$ cat config.mk
export PLATFORM = ihp-sg13g2
export DESIGN_NAME = audio_i2s_tx
export DESIGN_NICKNAME = d
export VERILOG_FILES = /design/src/rtl/audio_pkg.sv /design/src/rtl/audio_i2s_clkgen.sv /design/src/rtl/audio_i2s_tx.sv
export SDC_FILE = /design/constraint.sdc
export NUM_CORES = 1
export LEC_CHECK = 0
export ABC_AREA = 1
export BUFFER_PORTS_ARGS = -buffer_cell sg13g2_buf_2
export CAP_MARGIN = 15
export CORE_ASPECT_RATIO = 2
export CORE_UTILIZATION = 30
export CTS_CLUSTER_DIAMETER = 60
export DETAILED_ROUTE_END_ITERATION = 16
export PLACE_DENSITY_LB_ADDON = 0.05
export SETUP_SLACK_MARGIN = 0.4
export SYNTH_ARGS = -nofsm -noshare
export SYNTH_HDL_FRONTEND = slang
export SYNTH_SLANG_ARGS = --single-unit
$ cat constraint.sdc
create_clock -name clk -period 1.13 [get_ports clk]
set_input_delay 0.113 -clock clk [delete_from_list [all_inputs] [get_ports clk]]
set_output_delay 0.113 -clock clk [all_outputs]
set_load 0.01 [all_outputs]
$ cat src/rtl/audio_pkg.sv
// Shared constants and state encoding for the I2S audio transmitter.
package audio_pkg;

    localparam int SLOT_COUNT = 32;
    localparam int SLOT_W     = 5;
    localparam int SAMPLE_W   = 16;
    localparam int FRAME_W    = 2 * SAMPLE_W;

    typedef enum logic {
        STOP = 1'b0,
        RUN  = 1'b1
    } tx_state_t;

endpackage

$ cat src/rtl/audio_i2s_clkgen.sv
// SCK divider and slot counter; o_slot_end flags the clk before an SCK falling edge.
module audio_i2s_clkgen
    import audio_pkg::*;
#(
    parameter int SCK_DIV = 4
) (
    input  logic              clk,
    input  logic              reset_n,
    input  logic              i_active,
    output logic              o_sck,
    output logic [SLOT_W-1:0] o_slot,
    output logic              o_slot_end
);

    localparam int DIV_W = (SCK_DIV > 1) ? $clog2(SCK_DIV) : 1;

    logic [DIV_W-1:0]  r_div;
    logic              r_sck;
    logic [SLOT_W-1:0] r_slot;
    logic              w_tc;

    assign w_tc       = i_active && (r_div == DIV_W'(SCK_DIV - 1));
    assign o_slot_end = w_tc && r_sck;
    assign o_sck      = r_sck;
    assign o_slot     = r_slot;

    // Divider, SCK toggle and slot count; everything parks at zero while inactive.
    always_ff @(posedge clk) begin
        if (!reset_n || !i_active) begin
            r_div  <= '0;
            r_sck  <= 1'b0;
            r_slot <= '0;
        end else if (w_tc) begin
            r_div <= '0;
            r_sck <= ~r_sck;
            if (r_sck) begin
                r_slot <= (r_slot == SLOT_W'(SLOT_COUNT - 1)) ? '0 : r_slot + SLOT_W'(1);
            end else begin
                r_slot <= r_slot;
            end
        end else begin
            r_div  <= r_div + DIV_W'(1);
            r_sck  <= r_sck;
            r_slot <= r_slot;
        end
    end

endmodule

$ cat src/rtl/audio_i2s_tx.sv
// Stereo 16-bit I2S transmitter with one-sample holding buffer.
// Define AUDIO_I2S_TX_LJ_EN for left-justified framing (no delay slot).
module audio_i2s_tx
    import audio_pkg::*;
#(
    parameter int SCK_DIV = 4
) (
    input  logic                clk,
    input  logic                reset_n,
    input  logic                en,
    input  logic                in_valid,
    output logic                in_ready,
    input  logic [SAMPLE_W-1:0] in_left,
    input  logic [SAMPLE_W-1:0] in_right,
    output logic                i2s_sck,
    output logic                i2s_lrck,
    output logic                i2s_sdata,
    output logic                underrun
);

    tx_state_t         r_state;
    tx_state_t         w_state_nxt;
    logic              w_active;
    logic              w_slot_end;
    logic [SLOT_W-1:0] w_slot;
    logic              w_frame_start;
    logic              w_accept;
    logic [FRAME_W-1:0] w_load;

    logic               r_buf_full;
    logic [FRAME_W-1:0] r_buf;
    logic [FRAME_W-1:0] r_last;
    logic [FRAME_W-1:0] r_shift;
    logic               r_sdata;
    logic               r_underrun;

    assign w_active = (r_state == RUN) && en;

    audio_i2s_clkgen #(
        .SCK_DIV   (SCK_DIV)
    ) u_clkgen (
        .clk       (clk),
        .reset_n   (reset_n),
        .i_active  (w_active),
        .o_sck     (i2s_sck),
        .o_slot    (w_slot),
        .o_slot_end(w_slot_end)
    );

    // A frame starts on the STOP->RUN edge and whenever slot 31 ends.
    assign w_frame_start = ((r_state == STOP) && en)
                         || (w_slot_end && (w_slot == SLOT_W'(SLOT_COUNT - 1)));
    assign w_accept      = in_valid && !r_buf_full;
    assign w_load        = r_buf_full ? r_buf : r_last;

    assign in_ready  = !r_buf_full;
    assign i2s_lrck  = w_slot[SLOT_W-1];
    assign i2s_sdata = r_sdata;
    assign underrun  = r_underrun;

    // State register.
    always_ff @(posedge clk) begin
        if (!reset_n) begin
            r_state <= STOP;
        end else begin
            r_state <= w_state_nxt;
        end
    end

    // Next-state logic.
    always_comb begin
        w_state_nxt = r_state;
        case (r_state)
            STOP: begin
                if (en) w_state_nxt = RUN;
                else    w_state_nxt = STOP;
            end
            RUN: begin
                if (!en) w_state_nxt = STOP;
                else     w_state_nxt = RUN;
            end
            default: w_state_nxt = STOP;
        endcase
    end

    // Holding buffer, shifter and serial data; shifter is cleared while stopped.
    always_ff @(posedge clk) begin
        if (!reset_n) begin
            r_buf_full <= 1'b0;
            r_buf      <= '0;
            r_last     <= '0;
            r_shift    <= '0;
            r_sdata    <= 1'b0;
            r_underrun <= 1'b0;
        end else begin
            r_underrun <= w_frame_start && !r_buf_full;

            if (w_accept) begin
                r_buf_full <= 1'b1;
                r_buf      <= {in_left, in_right};
            end else if (w_frame_start) begin
                r_buf_full <= 1'b0;
            end else begin
                r_buf_full <= r_buf_full;
            end

            if (w_frame_start && r_buf_full) begin
                r_last <= r_buf;
            end else begin
                r_last <= r_last;
            end

            if (!en) begin
                r_sdata <= 1'b0;
                r_shift <= '0;
            end else if (w_frame_start) begin
`ifdef AUDIO_I2S_TX_LJ_EN
                r_sdata <= w_load[FRAME_W-1];
                r_shift <= {w_load[FRAME_W-2:0], 1'b0};
`else
                // Slot 0 still carries the previous right LSB, left behind in bit 31.
                r_sdata <= r_shift[FRAME_W-1];
                r_shift <= w_load;
`endif
            end else if (w_slot_end) begin
                r_sdata <= r_shift[FRAME_W-1];
                r_shift <= {r_shift[FRAME_W-2:0], 1'b0};
            end else begin
                r_sdata <= r_sdata;
                r_shift <= r_shift;
            end
        end
    end

endmodule

==> flow_summary.json, run 1 <==
{
  "finalInstanceArea_sq_um": 14400,
  "vias": 4770,
  "nets": 984,
  "final_cell_mix": "tiehi, dfrbpq_1, nand3_1, buf_1, inv_1",
  "timing.setup.tns_ns": -8.17,
  "drv_fanout": 1,
  "utilization": 0.460,
  "place_congestion": 0.469,
  "wire_per_inst_um": 21.4,
  "hold_path.class": "in -> reg",
  "syn2layout_area_growth_pct": 51.3,
  "ys_seq_area_frac": 0.555,
  "grt_pass1_wl_mm": 32.3,
  "ios": 41,
  "ant_nets": 0,
  "htree_levels": 4,
  "finClkSkew_ns": 0.00763,
  "die_width_um": 161,
  "synthFlopType": "dfrbpq_1",
  "synth_top_area_cell": "dfrbpq_1",
  "drv_cap": 0,
  "worst_ep_required_time_ns": 1.31,
  "remaining_drc_errors": 0,
  "netlist_top_cells_area": "dfrbpq_1, a21oi_1, nand3_1",
  "layoutNonFillerInstCount": 950,
  "power_density_nw_per_um2": 670,
  "cts_tree": "built",
  "holdWs_ns": 0.112,
  "initial_core_util": 0.304,
  "synth.top_cell.area_share": 0.555,
  "setup_slack_ns": -0.163,
  "finalHoldViolations": 0,
  "placed_area_sq_um": 11300,
  "drt-metal2-wl_mm": 13.0,
  "drive_above_1_share": 0.262,
  "clk_pin_slew_worst_paths_ns": 0.03,
  "syn_inst": 638,
  "worstMarginPinSlew_ns": 0.275,
  "clock_sink_count": 108,
  "peakVddDrop_mv": 20.5,
  "slew_headroom": 0.890,
  "drv_slew": 0,
  "synthesis.area_sq_um": 9530,
  "clk_latency_ns": 0.31,
  "criticalPathCategory": "reg -> reg",
  "critPathMaxFanout": 6,
  "overflow": 0,
  "initialDrtViolationCount": 164,
  "drtPass1Iterations": 4,
  "die_h_um": 287,
  "ys_seq_elements": 108,
  "rows": 66,
  "wl_metal3_mm": 7.14,
  "final_common_cell": "tiehi",
  "status": "complete, but fails checks",
  "taps": 0,
  "yosys_warnings": 1,
  "finalCriticalPeriod_ns": 1.29,
  "violations": "max-fanout violations, negative setup slack",
  "worstSetupStartpointType": "flip-flop",
  "antennaDiodeCount": 0,
  "numPortBuffers": 40,
  "coreArea_sq_um": 31400,
  "clock_path_buffers": 2,
  "max_freq_mhz": 774,
  "yosysUniqueCellTypes": 17,
  "p_leak_nw": 1150,
  "cts-root-buf": "buf_8",
  "crit_arrival_ns": 1.48,
  "setup_violations": 66,
  "track_usage": 0.0620,
  "grt_start_max_net_pins": 17,
  "die_area_sq_um": 46200,
  "grt_pass1_vias": 5090,
  "period_share": 1.14,
  "drt_wl_total_mm": 20.3,
  "antenna_found_initial": 0,
  "place_inst": 848,
  "syn_area_per_cell_sq_um": 14.9,
  "end_kind": "flip-flop",
  "wl_metal4_um": 206,
  "dp_hpwl_mm": 15.0,
  "vias_per_cell": 5.02,
  "rsz0062_at_grt": "true",
  "tritoncts.num_buffers": 17
}
-- synthesized netlist by cell type (3+ instances only) --
cell,count
nor3_1,6
nand2_2,3
buf_2,13
nand3_1,84
a21oi_1,87
inv_1,74
o21ai_1,58
nor2b_1,21
dfrbpq_1,108
nand2_1,92
buf_1,31
nor2_1,56
-- cell type report --
class                           count  area [sq um]
Inverter                           75           448
Timing Repair Buffer              229          3240
Tie cell                          108           784
Clock inverter                      4          21.8
Fill cell                        1930         17000
Multi-Input combinational cell    409          3880
Sequential cell                   108          5300
Clock buffer                       17           749
-- timing repair --
item / CTS / global route
endpoints found under the setup margin: 110 / 111
hold buffers: 33 / 0
endpoints found under the hold margin: 33 / 0
setup buffers: 28 / 20
gates resized for setup: 143 / 61
pin swaps: 27 / 28
-- flip-flops by register name, indices dropped and copies added (netlist names) --
name	flops
i2s_sdata	1
r_buf_full	1
u_clkgen.o_slot	5
r_buf	32
r_last	32
underrun	1
r_state	1
u_clkgen.r_div	2
r_shift	32
u_clkgen.o_sck	1
-- metal layers --
layer / vias up / global-route usage / share of wire
Metal4: 0 / 0.000294 / 0.010
Metal1: 2679 / - / -
Metal3: 44 / 0.0809 / 0.35
Metal5: - / 0 / 0
Metal2: 2047 / 0.179 / 0.64
-- metrics by stage --
stage | total power, W | worst slack, ns
after global placement | 0.00606 | -0.176
after detailed placement | 0.00607 | -0.211
after floorplan | 0.00584 | 0.0773
after global routing | 0.0100 | -0.237
final | 0.00966 | -0.163
after CTS | 0.00969 | -0.112
-- critical path: stages, from the launching register on --
cell and delay (ns):
dfrbpq_1 0.18, nand3_1 0.15, nor3_2 0.13, nand2_2 0.08, nand2_2 0.11, buf_2 0.11, buf_8 0.08, buf_16 0.07
nand3_1 0.11, nand2_1 0.06, nor2_1 0.04, nor2b_1 0.06
-- cells by family after synthesis --
family,count (synthesis),share of synthesized area
simple gates,264,0.225
compound gates,145,0.138
other cells,1,0.000761
flops,108,0.555
buf+inv,120,0.0815
-- path summary, 6_finish.rpt --
check / cells past startpoint / endpoint / slack (ns) / start
worst max register to register: 11 / r_shift[14] / -0.16 / u_clkgen.o_slot[2]
worst min register to register: 2 / r_last[23] / 0.30 / r_last[23]
worst max-delay path: 11 / r_shift[14] / -0.16 / u_clkgen.o_slot[2]
worst min-delay path: 3 / r_last[31] / 0.11 / reset_n
-- report_power, final --
group	internal (W)	switching, W
Clock	0.00213	0.00115
Combinational	0.000510	0.000437
Sequential	0.00537	0.0000590
Power figures use the tool's default switching activity.
==> run 2: changes to the inputs <==
--- a/config.mk
+++ b/config.mk
@@ -10,6 +10,7 @@
 export CAP_MARGIN = 15
 export CORE_ASPECT_RATIO = 2
 export CORE_UTILIZATION = 30
+export CTS_BUF_LIST = sg13g2_buf_4 sg13g2_buf_8
 export CTS_CLUSTER_DIAMETER = 60
 export DETAILED_ROUTE_END_ITERATION = 16
 export PLACE_DENSITY_LB_ADDON = 0.05
==> constraint.sdc (replaced) <==
create_clock -name clk -period 1.7 [get_ports clk]
set_input_delay 0.17 -clock clk [delete_from_list [all_inputs] [get_ports clk]]
set_output_delay 0.17 -clock clk [all_outputs]
set_load 0.01 [all_outputs]
==> run 2 against run 1 <==
  * Final cell count decreased by 9.4%
  * First-iteration DRC count is 96% higher
  * Total power fell by 44%
  * Sequential power is 33% lower
  * Combinational power shrank 58%
  * Critical path depth down 1
  * Clock-buffer cell count unchanged
  * Register-to-register slack gained 0.60 ns
  * Largest cell class unchanged
  * Sequential share of layout area increased by 7.7 points
  * The flow finishes with violations (max-fanout violations)
==> flow_summary.json, run 2 (same netlist as run 1, synthesis figures left out) <==
{
  "status": "complete, but fails checks",
  "violations": "max-fanout violations",
  "final_cell_mix": "tiehi, dfrbpq_1, nand3_1, inv_1, a21oi_1",
  "multi_input_area_sq_um": 3610,
  "worstMarginPinSlew_ns": 0.264,
  "crit_arrival_ns": 1.37,
  "drive_above_1_share": 0.159,
  "place_congestion": 0.475,
  "ios": 41,
  "rr_worst_depth": 10,
  "taps": 0,
  "finalCriticalPeriod_ns": 1.26,
  "hold_depth": 3,
  "drv_fanout": 1,
  "remaining_drc_errors": 0,
  "timing.rr.start": "u_clkgen.o_slot[1]",
  "setup_violations": 0,
  "initialDrtViolationCount": 322,
  "tritoncts.num_buffers": 17,
  "syn2layout_area_growth_pct": 24.9,
  "drtPass1Iterations": 4,
  "peakVddDrop_mv": 12.4,
  "fill_cells": 2105,
  "criticalPathCategory": "reg -> reg",
  "worstSetupStartpointType": "flip-flop",
  "die_width_um": 161,
  "layout.area.seq_sq_um": 5300,
  "antenna_found_initial": 0,
  "clk_pin_slew_worst_paths_ns": 0.03,
  "end_kind": "flip-flop",
  "cts_tree": "built",
  "cpMaxStageDelayCell": "dfrbpq_2",
  "grt_pass1_vias": 4532,
  "track_usage": 0.0654,
  "ant_nets": 0,
  "finalHoldViolations": 0,
  "grt_pass1_wl_mm": 32.6,
  "power_density_nw_per_um2": 453,
  "critPathMaxFanout": 8,
  "pre_cts_ws_ns": 0.247,
  "vias": 4552,
  "hold_path_end": "r_buf[22]",
  "die_area_sq_um": 46200,
  "period_share": 0.743,
  "clock_sink_count": 108,
  "nets": 895,
  "wire_per_inst_um": 25.2,
  "clockPowerShare": 0.255,
  "setup_slack_ns": 0.438,
  "coreArea_sq_um": 31400,
  "vias_per_cell": 5.29,
  "final_common_cell": "tiehi",
  "rows": 66,
  "swShare": 0.174,
  "crit_chain": "nand3_1 > nor3_2 > nand2_2 > nand2_2 > buf_8 > nand2_2 > buf_8 > buf_16 > nand2_1 > a21oi_1",
  "hold_path.class": "in -> reg",
  "grt_start_max_net_pins": 17,
  "drv_cap": 0,
  "max_freq_mhz": 792,
  "r2r_end": "r_last[31]",
  "p_leak_nw": 1240,
  "htree_levels": 4,
  "rsz0062_at_grt": "true",
  "initial_core_util": 0.304,
  "worst_ep_required_time_ns": 1.80,
  "overflow": 0,
  "path_common_cell": "nand2_2",
  "antennaDiodeCount": 0,
  "dp_hpwl_mm": 17.1,
  "r2r_slack_ns": 0.44,
  "drv_slew": 0,
  "min_from": "in_left[6]",
  "timing.setup.tns_ns": 0,
  "p_int_w": 0.00446,
  "pwr-share-comb": 0.074,
  "finClkSkew_ns": 0.00554,
  "largest_registers": "r_buf (32), r_last (32), r_shift (32)",
  "power.switching_w": 0.000936,
  "die_h_um": 287,
  "cp_slowest_stage_delay_ns": 0.19,
  "cts-root-buf": "buf_8",
  "numPortBuffers": 40,
  "clock_path_buffers": 2,
  "seqPwrFrac": 0.671,
  "drt_wl_total_mm": 21.7,
  "clk_latency_ns": 0.23,
  "slew_headroom": 0.895
}
-- run 2: cell types whose count changed in the layout (fill, tap and decap cells not counted), sizes merged --
cell         change
buf             -56
dlygate4sd3     -33
-- run 2: how the worst max path moves through the flow --
stage                             from          end  slack [ns]  cells after the start
finish              u_clkgen.o_slot[1]   r_last[31]        0.44                     10
global route        u_clkgen.o_slot[1]   r_last[17]        0.34                     10
CTS                 u_clkgen.o_slot[0]  r_shift[26]        0.38                      9
detailed placement                  en   r_shift[2]        0.25                     11
global placement                    en   r_shift[2]        0.25                     11
floorplan               u_clkgen.o_sck  r_shift[15]        0.62                     10
-- run 2: power by group through the flow --
stage	registers, W	logic (W)	clock network, W
global placement	0.00365	0.000361	0
finish	0.00362	0.000402	0.00138
floorplan	0.00362	0.000234	0
global route	0.00362	0.000460	0.00153
CTS	0.00362	0.000372	0.00144
detailed placement	0.00365	0.000362	0
-- run 2: cell type report --
class	instances	area share
Sequential cell	108	0.445
Multi-Input combinational cell	409	0.303
Timing Repair Buffer	140	0.116
Tie cell	108	0.0658
Inverter	75	0.0351
Clock buffer	17	0.0337
Clock inverter	4	0.00183
-- run 2: per-stage QoR --
step	hold slack, ns	cells	cell area (sq um)	util	total power, W
2_1_floorplan	0.246	745	10300	-	0.00386
3_3_place_gp	0.259	810	10900	0.346	0.00401
3_5_place_dp	0.264	810	10900	0.346	0.00401
4_1_cts	0.0757	841	11400	0.365	0.00542
5_1_grt	0.0645	861	11900	0.379	0.00561
6_report	0.0987	861	11900	0.379	0.00539
-- run 2: worst max-delay path, delay by kind of cell (launching register included) --
| family | cells | cell delay (ns) |
|---|---|---|
| AO/OA/AOI/OAI | 1 | 0.06 |
| flip-flops | 1 | 0.19 |
| buffers and inverters | 3 | 0.32 |
| AND/OR/NAND/NOR | 6 | 0.55 |
-- run 2: layer usage --
metal | up-vias | GRT usage | wire length, um
Metal1 | 2490 | - | -
Metal2 | 1979 | 0.206 | 13900
Metal3 | 83 | 0.0722 | 6950
Metal4 | 0 | 0 | 859
Metal5 | - | 0 | 0
-- run 2: timing repair --
item | CTS | global route
setup buffers | 10 | 20
gates resized for setup | 15 | 60
setup endpoints to repair | 61 | 70
pin swaps | 9 | 13
hold buffers | 0 | 0
==> run 3: changes to the inputs <==
==> constraint.sdc (replaced) <==
create_clock -name clk -period 1.2 [get_ports clk]
set_input_delay 0.12 -clock clk [delete_from_list [all_inputs] [get_ports clk]]
set_output_delay 0.12 -clock clk [all_outputs]
set_load 0.01 [all_outputs]
==> run 3 against run 2 <==
  * The flow still finishes with violations (max-fanout violations)
  * Combinational power up 81%
  * Maximum frequency increased by 5.8%
  * Sequential share of layout area decreased by 2.7 points
  * Worst hold slack worse by 0.054 ns
  * Core utilization grew 2.5 points
  * Non-clock buffer count increased by 22
  * Total power is 46% higher
  * Register-to-register slack worse by 0.43 ns
  * Final area is 6.7% higher
  * Clock-buffer cell count did not move
  * Critical path depth fell by 1
  * Clock power up 47%
  * Critical endpoint is now r_last[17]
  * Largest power group unchanged
==> flow_summary.json, run 3 (same netlist as run 1, synthesis figures left out) <==
{
  "min_from": "in_right[7]",
  "drt_wl_total_mm": 19.6,
  "finalInstanceArea_sq_um": 12700,
  "rr_worst_depth": 9,
  "path_delay_family": "simple AND/OR/NAND/NOR gates",
  "r2r_end": "r_last[17]",
  "clock_sink_count": 108,
  "antennaDiodeCount": 0,
  "period_share": 0.995,
  "grt_pass1_wl_mm": 30.2,
  "coreArea_sq_um": 31400,
  "hold_path_end": "r_buf[7]",
  "finClkSkew_ns": 0.00710,
  "initialDrtViolationCount": 150,
  "slew_headroom": 0.909,
  "crit_arrival_ns": 1.31,
  "cp_slowest_stage_delay_ns": 0.19,
  "finalCriticalPeriod_ns": 1.19,
  "hold_buffers": 0,
  "die_area_sq_um": 46200,
  "grt_start_max_net_pins": 17,
  "finalHoldViolations": 0,
  "largest_registers": "r_buf (32), r_last (32), r_shift (32)",
  "hold_depth": 3,
  "power_w": 0.00787,
  "drv_cap": 0,
  "taps": 0,
  "placed_area_sq_um": 11200,
  "crit_chain": "nand3_1 > nor3_2 > nand2_2 > nand2_2 > buf_8 > buf_8 > nand3_1 > buf_1 > a21oi_1",
  "drv_fanout": 1,
  "status": "complete, but fails checks",
  "dp_hpwl_mm": 14.9,
  "numPortBuffers": 40,
  "rows": 66,
  "htree_levels": 4,
  "ant_nets": 0,
  "drv_slew": 0,
  "r2r_slack_ns": 0.006,
  "worstMarginPinSlew_ns": 0.228,
  "violations": "max-fanout violations",
  "setup_violations": 0,
  "max_freq_mhz": 838,
  "clk_pin_slew_worst_paths_ns": 0.04,
  "criticalPathCategory": "reg -> reg",
  "power_density_nw_per_um2": 619,
  "remaining_drc_errors": 0,
  "vias_per_cell": 5.12,
  "ios": 41,
  "timing.rr.start": "u_clkgen.o_slot[2]",
  "fill_cells": 2073,
  "drive_above_1_share": 0.186,
  "clk_latency_ns": 0.24,
  "hold_path.class": "in -> reg",
  "rsz0062_at_grt": "true",
  "end_kind": "flip-flop",
  "track_usage": 0.0582,
  "grt_pass1_vias": 4778,
  "critPathMaxFanout": 8,
  "antenna_found_initial": 0,
  "place_congestion": 0.485,
  "tritoncts.num_buffers": 17,
  "worst_ep_required_time_ns": 1.31,
  "drtPass1Iterations": 5,
  "cp_num_buf_inv": 3,
  "overflow": 0,
  "syn2layout_area_growth_pct": 33.3,
  "cpMaxStageDelayCell": "dfrbpq_2",
  "timing.setup.tns_ns": 0,
  "worstSetupStartpointType": "flip-flop",
  "p_leak_nw": 1210,
  "holdWs_ns": 0.0446,
  "wire_per_inst_um": 21.9,
  "initial_core_util": 0.304,
  "die_width_um": 161,
  "final_common_cell": "tiehi",
  "peakVddDrop_mv": 16.2,
  "cts-root-buf": "buf_8",
  "cts_tree": "built",
  "nets": 917,
  "die_h_um": 287,
  "utilization": 0.405,
  "clock_path_buffers": 2,
  "final_cell_mix": "tiehi, dfrbpq_1, nand3_1, a21oi_1",
  "vias": 4579
}
[run 3: changes by cell type in the layout (fill, tap and decap cells not counted), sizes merged]
cell and delta:
inv +11, buf +22
[run 3: what timing repair did]
| action | in CTS | in global routing |
|---|---|---|
| pin swaps | 12 | 26 |
| endpoints found under the hold margin | 0 | 0 |
| setup buffers | 10 | 24 |
| setup endpoints to repair | 102 | 104 |
| gates resized for setup | 48 | 62 |
[run 3: layer usage]
layer   part of all wire  up-vias  GRT usage  wire (um)
Metal3              0.38       55     0.0816       7440
Metal1                 -     2555          -          -
Metal4             0.017        2          0        331
Metal5           0.00036        -          0          7
Metal2              0.60     1967      0.160      11800
[run 3: layout make-up]
| class | instances | area, sq um | share of cell area |
|---|---|---|---|
| Multi-Input combinational cell | 409 | 3590 | 0.283 |
| Timing Repair Buffer | 162 | 2110 | 0.166 |
| Sequential cell | 108 | 5300 | 0.417 |
| Clock buffer | 17 | 401 | 0.0316 |
| Tie cell | 108 | 784 | 0.0617 |
| Clock inverter | 15 | 81.6 | 0.00643 |
| Inverter | 75 | 435 | 0.0343 |
[run 3: through the flow]
step / std cells / worst slack, ns
2_1_floorplan: 745 / 0.147
3_3_place_gp: 828 / -0.0253
3_5_place_dp: 828 / -0.0581
4_1_cts: 870 / -0.0311
5_1_grt: 894 / -0.0930
6_report: 894 / 0.00642
[run 3: worst max-delay path by stage]
stage / startpoint / depth (start not counted) / slack [ns] / end
after global placement: u_clkgen.o_slot[0] / 10 / -0.03 / r_shift[5]
after CTS: u_clkgen.o_slot[0] / 10 / -0.03 / r_shift[10]
after detailed placement: u_clkgen.o_slot[2] / 9 / -0.06 / r_shift[6]
after global routing: u_clkgen.o_slot[2] / 10 / -0.09 / r_shift[13]
after floorplan: u_clkgen.r_div[1] / 10 / 0.15 / r_shift[22]
final: u_clkgen.o_slot[2] / 9 / 0.006 / r_last[17]
[run 3: worst reg2reg max path: stages, from the launching register on]
cell	delay [ns]
dfrbpq_2	0.19
nand3_1	0.12
nor3_2	0.10
nand2_2	0.08
nand2_2	0.10
buf_8	0.12
buf_8	0.08
nand3_1	0.11
buf_1	0.10
a21oi_1	0.06
[run 3: report_power, final]
group | switching (W) | internal, W
logic | 0.000372 | 0.000356
registers | 0.0000616 | 0.00505
clock network | 0.000951 | 0.00107
